===== src/rtl/jesd_sync_pkg.sv =====
// jesd_sync_pkg: shared state encodings and counter widths for the JESD204B SYNC~ request controller.
package jesd_sync_pkg;

    localparam logic [2:0] ST_IDLE      = 3'd0;
    localparam logic [2:0] ST_REQ       = 3'd1;
    localparam logic [2:0] ST_ILAS_WAIT = 3'd2;
    localparam logic [2:0] ST_LINKED    = 3'd3;
    localparam logic [2:0] ST_FAIL      = 3'd4;

    localparam int HOLD_W  = 8;
    localparam int TO_W    = 8;
    localparam int RETRY_W = 4;

    function automatic int lmfc_width(input int period);
        return (period > 2) ? $clog2(period) : 1;
    endfunction

endpackage


===== src/rtl/jesd_lmfc_cnt.sv =====
// jesd_lmfc_cnt: free-running LMFC counter with boundary flag.
// Optional SYSREF edge realignment when SYSREF_ALIGN_EN is defined.
module jesd_lmfc_cnt
    import jesd_sync_pkg::*;
#(
    parameter int LMFC_PERIOD = 16,
    parameter int CW          = lmfc_width(LMFC_PERIOD)
) (
    input  logic          clk_i,
    input  logic          rst_i,
    input  logic          sysref_i,
    output logic [CW-1:0] cnt_o,
    output logic          boundary_o
);

    logic [CW-1:0] cnt_q, cnt_d, cnt_wrap;

    assign cnt_wrap = (cnt_q == CW'(LMFC_PERIOD - 1)) ? '0 : cnt_q + 1'b1;

`ifdef SYSREF_ALIGN_EN
    logic sysref_q;

    always_ff @(posedge clk_i) begin
        if (rst_i) sysref_q <= 1'b0;
        else       sysref_q <= sysref_i;
    end

    // a rise on the natural wrap also lands on zero, so it is harmless
    assign cnt_d = (sysref_i && !sysref_q) ? '0 : cnt_wrap;
`else
    logic unused_sysref;

    assign unused_sysref = sysref_i;
    assign cnt_d         = cnt_wrap;
`endif

    always_ff @(posedge clk_i) begin
        if (rst_i) cnt_q <= '0;
        else       cnt_q <= cnt_d;
    end

    assign cnt_o      = cnt_q;
    assign boundary_o = (cnt_q == '0);

endmodule


===== src/rtl/jesd_sync_req_ctrl.sv =====
// jesd_sync_req_ctrl: drives SYNC~ aligned to LMFC, supervises ILAS with timeout, retry and link-lost restart.
// Optional SYSREF realignment of the LMFC counter via macro SYSREF_ALIGN_EN.
module jesd_sync_req_ctrl
    import jesd_sync_pkg::*;
#(
    parameter int LMFC_PERIOD = 16,
    parameter int MIN_HOLD_MF = 4,
    parameter int ILAS_TO_MF  = 8,
    parameter int MAX_RETRY   = 3
) (
    input  logic         CLK,
    input  logic         RST,
    input  logic         SYNC_TRIG,
    input  logic         SYSREF,
    input  logic         CGS_OK,
    input  logic         ILAS_START,
    input  logic         LINK_ERR,
    output logic         SYNCN,
    output logic         LMFC_TICK,
    output logic [2:0]   STATE,
    output logic         LINKED,
    output logic         FAIL,
    output logic [3:0]   RETRY_CNT
);

    localparam int CW = lmfc_width(LMFC_PERIOD);

    logic [CW-1:0]      unused_lmfc_cnt;
    logic               boundary;
    logic [2:0]         state_q, state_d;
    logic               syncn_q, syncn_d;
    logic [HOLD_W-1:0]  hold_q, hold_d;
    logic [TO_W-1:0]    to_q, to_d;
    logic [RETRY_W-1:0] retry_q, retry_d;

    jesd_lmfc_cnt #(
        .LMFC_PERIOD (LMFC_PERIOD),
        .CW          (CW)
    ) u_lmfc (
        .clk_i      (CLK),
        .rst_i      (RST),
        .sysref_i   (SYSREF),
        .cnt_o      (unused_lmfc_cnt),
        .boundary_o (boundary)
    );

    // hold_q is compared before its own increment in the release cycle
    always_comb begin
        state_d = state_q;
        hold_d  = hold_q;
        to_d    = to_q;
        retry_d = retry_q;
        if (SYNC_TRIG) begin
            state_d = ST_REQ;
            hold_d  = '0;
            to_d    = '0;
            retry_d = '0;
        end else if (state_q == ST_REQ) begin
            if (boundary) begin
                hold_d = (&hold_q) ? hold_q : hold_q + 1'b1;
                if (hold_q >= HOLD_W'(MIN_HOLD_MF) && CGS_OK) begin
                    state_d = ST_ILAS_WAIT;
                    to_d    = '0;
                end
            end
        end else if (state_q == ST_ILAS_WAIT) begin
            if (ILAS_START) begin
                state_d = ST_LINKED;
            end else if (boundary) begin
                to_d = to_q + 1'b1;
                if (to_q == TO_W'(ILAS_TO_MF - 1)) begin
                    if (retry_q < RETRY_W'(MAX_RETRY)) begin
                        retry_d = retry_q + 1'b1;
                        state_d = ST_REQ;
                        hold_d  = '0;
                    end else begin
                        state_d = ST_FAIL;
                    end
                end
            end
        end else if (state_q == ST_LINKED && LINK_ERR) begin
            state_d = ST_REQ;
            retry_d = '0;
            hold_d  = '0;
        end
        syncn_d = (state_d != ST_REQ);
    end

    always_ff @(posedge CLK) begin
        if (RST) begin
            state_q <= ST_IDLE;
            syncn_q <= 1'b1;
            hold_q  <= '0;
            to_q    <= '0;
            retry_q <= '0;
        end else begin
            state_q <= state_d;
            syncn_q <= syncn_d;
            hold_q  <= hold_d;
            to_q    <= to_d;
            retry_q <= retry_d;
        end
    end

    assign SYNCN     = syncn_q;
    assign LMFC_TICK = boundary;
    assign STATE     = state_q;
    assign LINKED    = (state_q == ST_LINKED);
    assign FAIL      = (state_q == ST_FAIL);
    assign RETRY_CNT = retry_q;

endmodule


===== config.mk =====
export PLATFORM = ihp-sg13g2
export DESIGN_NAME = jesd_sync_req_ctrl
export DESIGN_NICKNAME = d
export VERILOG_FILES = /design/src/rtl/jesd_sync_pkg.sv /design/src/rtl/jesd_lmfc_cnt.sv /design/src/rtl/jesd_sync_req_ctrl.sv
export SDC_FILE = /design/constraint.sdc
export NUM_CORES = 1
export LEC_CHECK = 0
export BUFFER_PORTS_ARGS = -buffer_cell sg13g2_buf_2
export CORE_UTILIZATION = 26
export CTS_CLUSTER_SIZE = 8
export DETAILED_ROUTE_END_ITERATION = 12
export GPL_TIMING_DRIVEN = 0
export PLACE_DENSITY = 0.49
export SYNTH_ARGS = -nofsm -noshare
export SYNTH_HDL_FRONTEND = slang
export SYNTH_SLANG_ARGS = --single-unit

===== constraint.sdc =====
create_clock -name CLK -period 2.1 [get_ports CLK]
set_clock_uncertainty 0.1 [all_clocks]
set_input_delay 0.42 -clock CLK [delete_from_list [all_inputs] [get_ports CLK]]
set_output_delay 0.42 -clock CLK [all_outputs]
set_load 0.01 [all_outputs]

===== ihp-sg13g2_excerpts/config.mk =====
# Excerpt of ihp-sg13g2/config.mk
# A value set with ?= is a default, which the design's own settings replace.
export DONT_USE_CELLS += \
sg13g2_lgcp_1 \
sg13g2_sighold \
sg13g2_slgcp_1 \
sg13g2_dfrbp_2
export CORE_MARGIN ?= 17.5
export PLACE_DENSITY ?= 0.65
export MIN_ROUTING_LAYER    ?= Metal2
export MAX_ROUTING_LAYER    ?= Metal5

===== ihp-sg13g2_excerpts/tech.lef =====
# Excerpt of ihp-sg13g2/lef/sg13g2_tech.lef
LAYER Metal2
  TYPE ROUTING ;
  DIRECTION VERTICAL ;
  PITCH 0.48 ;
  WIDTH 0.20 ;
END Metal2
LAYER Metal3
  TYPE ROUTING ;
  DIRECTION HORIZONTAL ;
  PITCH 0.42 ;
  WIDTH 0.20 ;
END Metal3
LAYER Metal4
  TYPE ROUTING ;
  DIRECTION VERTICAL ;
  PITCH 0.48 ;
  WIDTH 0.20 ;
END Metal4
LAYER Metal5
  TYPE ROUTING ;
  DIRECTION HORIZONTAL ;
  PITCH 0.42 ;
  WIDTH 0.20 ;
END Metal5
# Excerpt of ihp-sg13g2/lef/sg13g2_stdcell.lef
SITE CoreSite
  CLASS CORE ;
  SIZE 0.48 BY 3.78 ;
END CoreSite

===== ihp-sg13g2_excerpts/setRC.tcl =====
# Excerpt of ihp-sg13g2/setRC.tcl
# Resistance in kohm and capacitance in pF, per um of wire. Final timing uses extracted values instead.
set_layer_rc -layer Metal2 -resistance 2.53519E-03 -capacitance 1.69121E-04
set_layer_rc -layer Metal3 -resistance 1.54329E-03 -capacitance 1.82832E-04
set_layer_rc -layer Metal4 -resistance 6.31424E-04 -capacitance 1.66454E-04
set_layer_rc -layer Metal5 -resistance 6.84051E-04 -capacitance 8.57431E-05
set_wire_rc -signal -resistance 2.07259E-03 -capacitance 1.73072E-04
set_wire_rc -clock -resistance 2.48603E-03 -capacitance 1.44812E-04

===== ihp-sg13g2_excerpts/cells.lib =====
/* Excerpt of the cell library that the flow read, with its values unchanged. It holds, for a
   selection of cell families, the type with the most instances after synthesis. Some cells of the
   worst setup path after synthesis are included. Some of that path's arcs have their delay table,
   in full. Where several tables fit an arc's edges, the slowest sets its delay; tables that set no
   delay on this path are left out. Other cells, attributes and tables are omitted. */
/* ihp-sg13g2/lib/sg13g2_stdcell_typ_1p20V_25C.lib */
library (sg13g2_stdcell_typ_1p20V_25C) {
  delay_model : table_lookup;
  capacitive_load_unit (1,pf);
  leakage_power_unit : "1pW";
  time_unit : "1ns";
  voltage_unit : "1V";
  nom_temperature : 25;
  nom_voltage : 1.2;
  operating_conditions (sg13g2_stdcell_typ_1p20V_25C) {
    process : 1;
    temperature : 25;
    voltage : 1.2;
  }
  lu_table_template (TIMING_DELAY_7x7ds1) {
    variable_1 : input_net_transition;
    variable_2 : total_output_net_capacitance;
  }
  cell (sg13g2_a21oi_1) {
    area : 9.072;
    cell_leakage_power : 114.477;
    pin (Y) {
      direction : "output";
      function : "!((A1*A2)+B1)";
      max_capacitance : 0.3;
    }
    pin (A1) {
      direction : "input";
      capacitance : 0.00301392;
      rise_capacitance : 0.00298592;
      fall_capacitance : 0.00304192;
    }
    pin (A2) {
      direction : "input";
      capacitance : 0.00304949;
      rise_capacitance : 0.00309582;
      fall_capacitance : 0.00300316;
    }
    pin (B1) {
      direction : "input";
      capacitance : 0.00287829;
      rise_capacitance : 0.0029488;
      fall_capacitance : 0.00280779;
    }
  }
  cell (sg13g2_a221oi_1) {
    area : 14.5152;
    pin (Y) {
      direction : "output";
      function : "!((A1*A2)+(B1*B2)+C1)";
      max_capacitance : 0.3;
      timing () {
        related_pin : "A1";
        timing_sense : negative_unate;
        timing_type : combinational;
        when : "(A2 * !B1 * !B2 * !C1)";
        cell_fall (TIMING_DELAY_7x7ds1) {
          index_1 ("0.0186, 0.0966, 0.174, 0.3294, 0.6408, 1.263, 2.5074");
          index_2 ("0.001, 0.0234, 0.039, 0.0648, 0.108, 0.18, 0.3");
          values ( \
            "0.0513112, 0.151401, 0.216943, 0.323935, 0.502083, 0.797444, 1.28912", \
            "0.0874307, 0.193523, 0.25923, 0.36619, 0.54412, 0.839857, 1.33134", \
            "0.111719, 0.232021, 0.300224, 0.408135, 0.586031, 0.881494, 1.37388", \
            "0.147314, 0.294523, 0.372509, 0.488092, 0.669152, 0.964636, 1.45568", \
            "0.197578, 0.389442, 0.485829, 0.623048, 0.824796, 1.13196, 1.62447", \
            "0.264848, 0.524419, 0.650969, 0.827479, 1.07415, 1.42764, 1.95458", \
            "0.351872, 0.70733, 0.880998, 1.11602, 1.44133, 1.88687, 2.51316" \
          );
        }
      }
    }
    pin (A1) {
      direction : "input";
      capacitance : 0.00296655;
      rise_capacitance : 0.00294125;
      fall_capacitance : 0.00299185;
    }
    pin (A2) {
      direction : "input";
      capacitance : 0.00300247;
      rise_capacitance : 0.00305076;
      fall_capacitance : 0.00295419;
    }
    pin (B1) {
      direction : "input";
      capacitance : 0.00292453;
      rise_capacitance : 0.00291621;
      fall_capacitance : 0.00293285;
    }
    pin (B2) {
      direction : "input";
      capacitance : 0.00302059;
      rise_capacitance : 0.00308525;
      fall_capacitance : 0.00295594;
    }
    pin (C1) {
      direction : "input";
      capacitance : 0.0028559;
      rise_capacitance : 0.00293337;
      fall_capacitance : 0.00277843;
    }
  }
  cell (sg13g2_dfrbpq_1) {
    area : 48.9888;
    cell_leakage_power : 510.516;
    pin (Q) {
      direction : "output";
      function : "IQ";
      max_capacitance : 0.3;
      timing () {
        related_pin : "CLK";
        timing_sense : non_unate;
        timing_type : rising_edge;
        cell_fall (TIMING_DELAY_7x7ds1) {
          index_1 ("0.0186, 0.0966, 0.174, 0.3294, 0.6408, 1.263, 2.5074");
          index_2 ("0.001, 0.0234, 0.039, 0.0648, 0.108, 0.18, 0.3");
          values ( \
            "0.154285, 0.209118, 0.243731, 0.300859, 0.396453, 0.555453, 0.820278", \
            "0.191894, 0.246853, 0.281603, 0.338701, 0.434144, 0.593605, 0.857955", \
            "0.217177, 0.272107, 0.306819, 0.363899, 0.459339, 0.618299, 0.883161", \
            "0.253708, 0.308658, 0.343414, 0.400468, 0.495945, 0.654813, 0.919667", \
            "0.304544, 0.359502, 0.394272, 0.451322, 0.546755, 0.705678, 0.97054", \
            "0.373717, 0.428682, 0.463415, 0.520528, 0.615938, 0.774976, 1.03977", \
            "0.460282, 0.51517, 0.549932, 0.607023, 0.702482, 0.861511, 1.12629" \
          );
        }
      }
    }
    pin (CLK) {
      direction : "input";
      capacitance : 0.00276968;
      rise_capacitance : 0.00296935;
      fall_capacitance : 0.00253673;
    }
    pin (D) {
      direction : "input";
      capacitance : 0.00141962;
      rise_capacitance : 0.00140953;
      fall_capacitance : 0.00142972;
    }
    pin (RESET_B) {
      direction : "input";
      capacitance : 0.00508666;
      rise_capacitance : 0.00509659;
      fall_capacitance : 0.00507838;
    }
    ff (IQ,IQN) {
      clear : "RESET_B'";
      clocked_on : "CLK";
      next_state : "D";
    }
  }
  cell (sg13g2_inv_1) {
    area : 5.4432;
    cell_leakage_power : 63.0032;
    pin (Y) {
      direction : "output";
      function : "!(A)";
      max_capacitance : 0.3;
    }
    pin (A) {
      direction : "input";
      capacitance : 0.00286745;
      rise_capacitance : 0.0029192;
      fall_capacitance : 0.00281571;
    }
  }
  cell (sg13g2_nor2_1) {
    area : 7.2576;
    cell_leakage_power : 82.9235;
    pin (Y) {
      direction : "output";
      function : "!(A+B)";
      max_capacitance : 0.3;
    }
    pin (A) {
      direction : "input";
      capacitance : 0.00304068;
      rise_capacitance : 0.00301218;
      fall_capacitance : 0.00306918;
    }
    pin (B) {
      direction : "input";
      capacitance : 0.00291906;
      rise_capacitance : 0.00299277;
      fall_capacitance : 0.00284534;
    }
  }
}

Cells and area after synthesis, for the excerpt's cell types
- instances and area (cell type ; count ; area (um^2)):
    dfrbpq_1 ; 28 ; 1371.7
    nor2_1 ; 23 ; 166.9
    inv_1 ; 19 ; 103.4
    a21oi_1 ; 17 ; 154.2
    a221oi_1 ; 7 ; 101.6
    other types (28) ; 97 ; 1012.3
    total ; 191 ; 2910.2

Slew, load and delay along the worst setup path after synthesis
No wires, ideal clock.
- path kind: flip-flop to flip-flop
- launch clock arrival: 0.0000 ns
- arcs (cell type ; timing arc ; transitions ; slew at the input (ns) ; load capacitance (pF) ; cell delay (ns)):
    dfrbpq_1 ; CLK->Q ; rise->fall ; 0.0000 ; 0.0169 ; 0.1843
    or4_1 ; A->X ; fall->fall ; 0.0601 ; 0.0168 ; 0.2616
    nor4_2 ; B->Y ; fall->rise ; 0.0861 ; 0.0240 ; 0.2670
    a21oi_2 ; A1->Y ; rise->fall ; 0.2621 ; 0.0120 ; 0.1304
    nor3_2 ; A->Y ; fall->rise ; 0.0930 ; 0.0191 ; 0.1756
    a221oi_1 ; A1->Y ; rise->fall ; 0.1561 ; 0.0014 ; 0.1084
- arrival: 1.1273 ns
- required time: 1.8600 ns
- setup slack: 0.7327 ns

==> impl_metrics.yaml <==
die:
  die-area_um2: 19800
  initial_core_util_pct: 27.1
  chipWidth_um: 141
  io_pins: 18
  core_area_um2: 10700
  rows: 27
  num_tap_cells: 0
  die_h_um: 141
cts:
  postCtsHoldBufs: 0
  cts_max_level: 2
  root_buffer: "buf_4"
  cts_setup_buffers: 0
  clock-sinks: 28
  cts_tree: "done"
  clk_latency_ns: 0.20
  cts_made_buffers: 5
  clock_path_buffers: 2
  cts-resized-gates: 0
  clk_pin_slew_worst_paths_ns: 0.05
grt:
  grt_pass1_wl_mm: 8.31
  grt_max_degree: 9
  track_usage_pct: 3.70
  antenna_found_initial: 0
  grt_pass1_vias: 1460
  gr-total-overflow: 0
setup_path:
  rr_worst_depth: 8
  arrival_ns: 1.67
  critPathSlowestCell: "or4_1"
  worstReg2RegStart: "u_lmfc.cnt_o[0]"
  worstPathRequired_ns: 2.09
  worst-path-buf-inv: 3
  path_cells: "or4_1 -> inv_2 -> nand3_1 -> o21ai_1 -> buf_2 -> buf_1 -> nor2_1 -> mux2_1"
  worstReg2RegEnd: "to_q[5]"
  slowest_delay_ns: 0.29
  worstSetupPathType: "flip-flop to flip-flop"
  worstSetupEndpointType: "flip-flop"
  worstPathMaxFanout: 8
  startpoint_type: "flip-flop"
  crit_cells: 8
  crit_start: "u_lmfc.cnt_o[0]"
  reg2reg_slack_ns: 0.42
  crit_family: "simple AND/OR/NAND/NOR gates"
timing:
  finalSetupViolCount: 0
  drv_fanout: 0
  finalHoldViolCount: 0
  tightest_slew_ns: 0.376
  tns_ns: 0
  rsz0062_at_grt: "no"
  fin_ws_ns: 0.416
  fin_crit_sh_pct: 80.2
  fin_crit_ns: 1.68
  fmax_mhz: 594
  slew_headroom_pct: 85.0
  hold_slack_ns: 0.205
  slew_violations: 0
cells_and_area:
  diodes: 0
  drive_gt1_share_pct: 11.5
  postLayoutCoreUtil_pct: 31.3
  multi_input_area_um2: 1390
  area.growth.synth_to_final_pct: 15.2
  seq_area_um2: 1370
  nets: 252
  fillCellCount: 735
min_path:
  hold_depth: 1
  min_to: "RETRY_CNT[3]"
  hp-class: "flip-flop to flip-flop"
  min_from: "RETRY_CNT[3]"
synthesis:
  ys_seq_area_share_pct: 47.1
  synth.area.top_cells: "dfrbpq_1, nor2_1, a21oi_1, inv_1, a221oi_1"
  yosysUniqueCellTypes: 33
  synth_cells: 191
  avgSynthCellArea_um2: 15.2
  yosysWarnings: 1
  yosys.area.top_type_share_pct: 47.1
  ys.flop_type: "dfrbpq_1"
  syn-cell-area_um2: 2910
  yosys_register_bits: 28
  synth_commonest_cells: "dfrbpq_1, nor2_1, inv_1"
  synth_top_area_cell: "dfrbpq_1"
  synth_most_common_cell: "dfrbpq_1"
place:
  dpl.hpwl_mm: 3.96
  port_buffers: 16
  place_worst_setup_slack_ns: 0.380
  place.gp.congestion: 0.484
job:
  max-cap-violations: 0
route:
  routed-wl-metal4_um: 18
  wl_mm: 5.06
  drt-initial-drc-count: 65
  drt_pass1_iterations: 4
  wl_per_cell_um: 20.8
  routed-wl-metal3_mm: 2.45
  vias: 1366
  vias_per_cell: 5.62
  wl_metal2_mm: 2.59
  detail-route-antenna-nets: 0
  drcViolationCount: 0
pwr:
  ir_drop_mv: 2.24
  leakage_nw: 465
  power.density_nw_per_um2: 296
run_status:
  outcome: "finished, final reports clean"
## through the flow
stage | total power [mW] | instance area [µm²] | std cells
after floorplan | 0.779 | 3110 | 218
after global placement | 0.799 | 3250 | 234
after detailed placement | 0.800 | 3280 | 238
after CTS | 1.01 | 3350 | 243
after global routing | 1.03 | 3350 | 243
final | 0.993 | 3350 | 243
## power by group
part | internal, mW | switching [mW] | total, mW
combinational | 0.0207 | 0.0378 | 0.0585
sequential | 0.726 | 0.00423 | 0.731
clock | 0.0883 | 0.115 | 0.204
total | 0.835 | 0.157 | 0.993
## how the worst max path moves through the flow
stage / endpoint / slack, ns
after detailed placement: to_q[4] / 0.38
after global placement: hold_q[1] / 0.45
after CTS: to_q[5] / 0.37
after global routing: to_q[4] / 0.23
after floorplan: hold_q[1] / 0.73
final: to_q[5] / 0.42
## logic make-up after synthesis
group	Yosys count	synth area share (%)
AO/OA/AOI/OAI	39	14.3
AND/OR/NAND/NOR	91	29.0
other	1	0.249
XOR/XNOR	4	2.00
flip-flops	28	47.1
multiplexers	4	2.49
buffers and inverters	24	4.86
## routing by layer
metal	track usage, %	vias up	part of all wire, %
Metal2	8.25	590	51
Metal5	0	-	0
Metal3	6.71	8	48
Metal4	0	0	0.36
Metal1	-	768	-
## layout make-up
type / instances / area share, %
Multi-Input combinational cell: 138 / 41.5
Sequential cell: 28 / 40.9
Tie cell: 28 / 6.06
Timing Repair Buffer: 20 / 5.19
Inverter: 20 / 3.30
Clock buffer: 5 / 2.16
Buffer: 4 / 0.920
## cells in the final DEF (no fill, tap or decap), drive strengths merged
| cell type | n |
|---|---|
| or2 | 5 |
| nand4 | 3 |
| a21o | 3 |
| xor2 | 2 |
| a21oi | 18 |
| nor4 | 6 |
| and3 | 2 |
| and2 | 6 |
| buf | 29 |
| or3 | 4 |
| nand3 | 9 |
| dfrbpq | 28 |
| mux2 | 4 |
| nor3 | 12 |
| nand2 | 9 |
| or4 | 2 |
| nor2b | 3 |
| o21ai | 8 |
| inv | 20 |
| xnor2 | 2 |
| nor2 | 23 |
| tiehi | 28 |
| a22oi | 3 |
| nand2b | 5 |
| a221oi | 7 |
| nand3b | 2 |
## worst register-to-register path, delay by kind of cell (launching register included)
kind                   cells  stage delay, ns
DFF                        1            0.22
buffers and inverters      3            0.38
AOI/OAI and AO/OA          1            0.20
and+or+nand+nor            3            0.56
muxes                      1            0.11
## state kept, by name, indices dropped and copies added (netlist names)
signal	cells
RETRY_CNT	4
STATE	3
SYNCN	1
hold_q	8
to_q	8
u_lmfc.cnt_o	4
(Power assumes the default switching activity.)
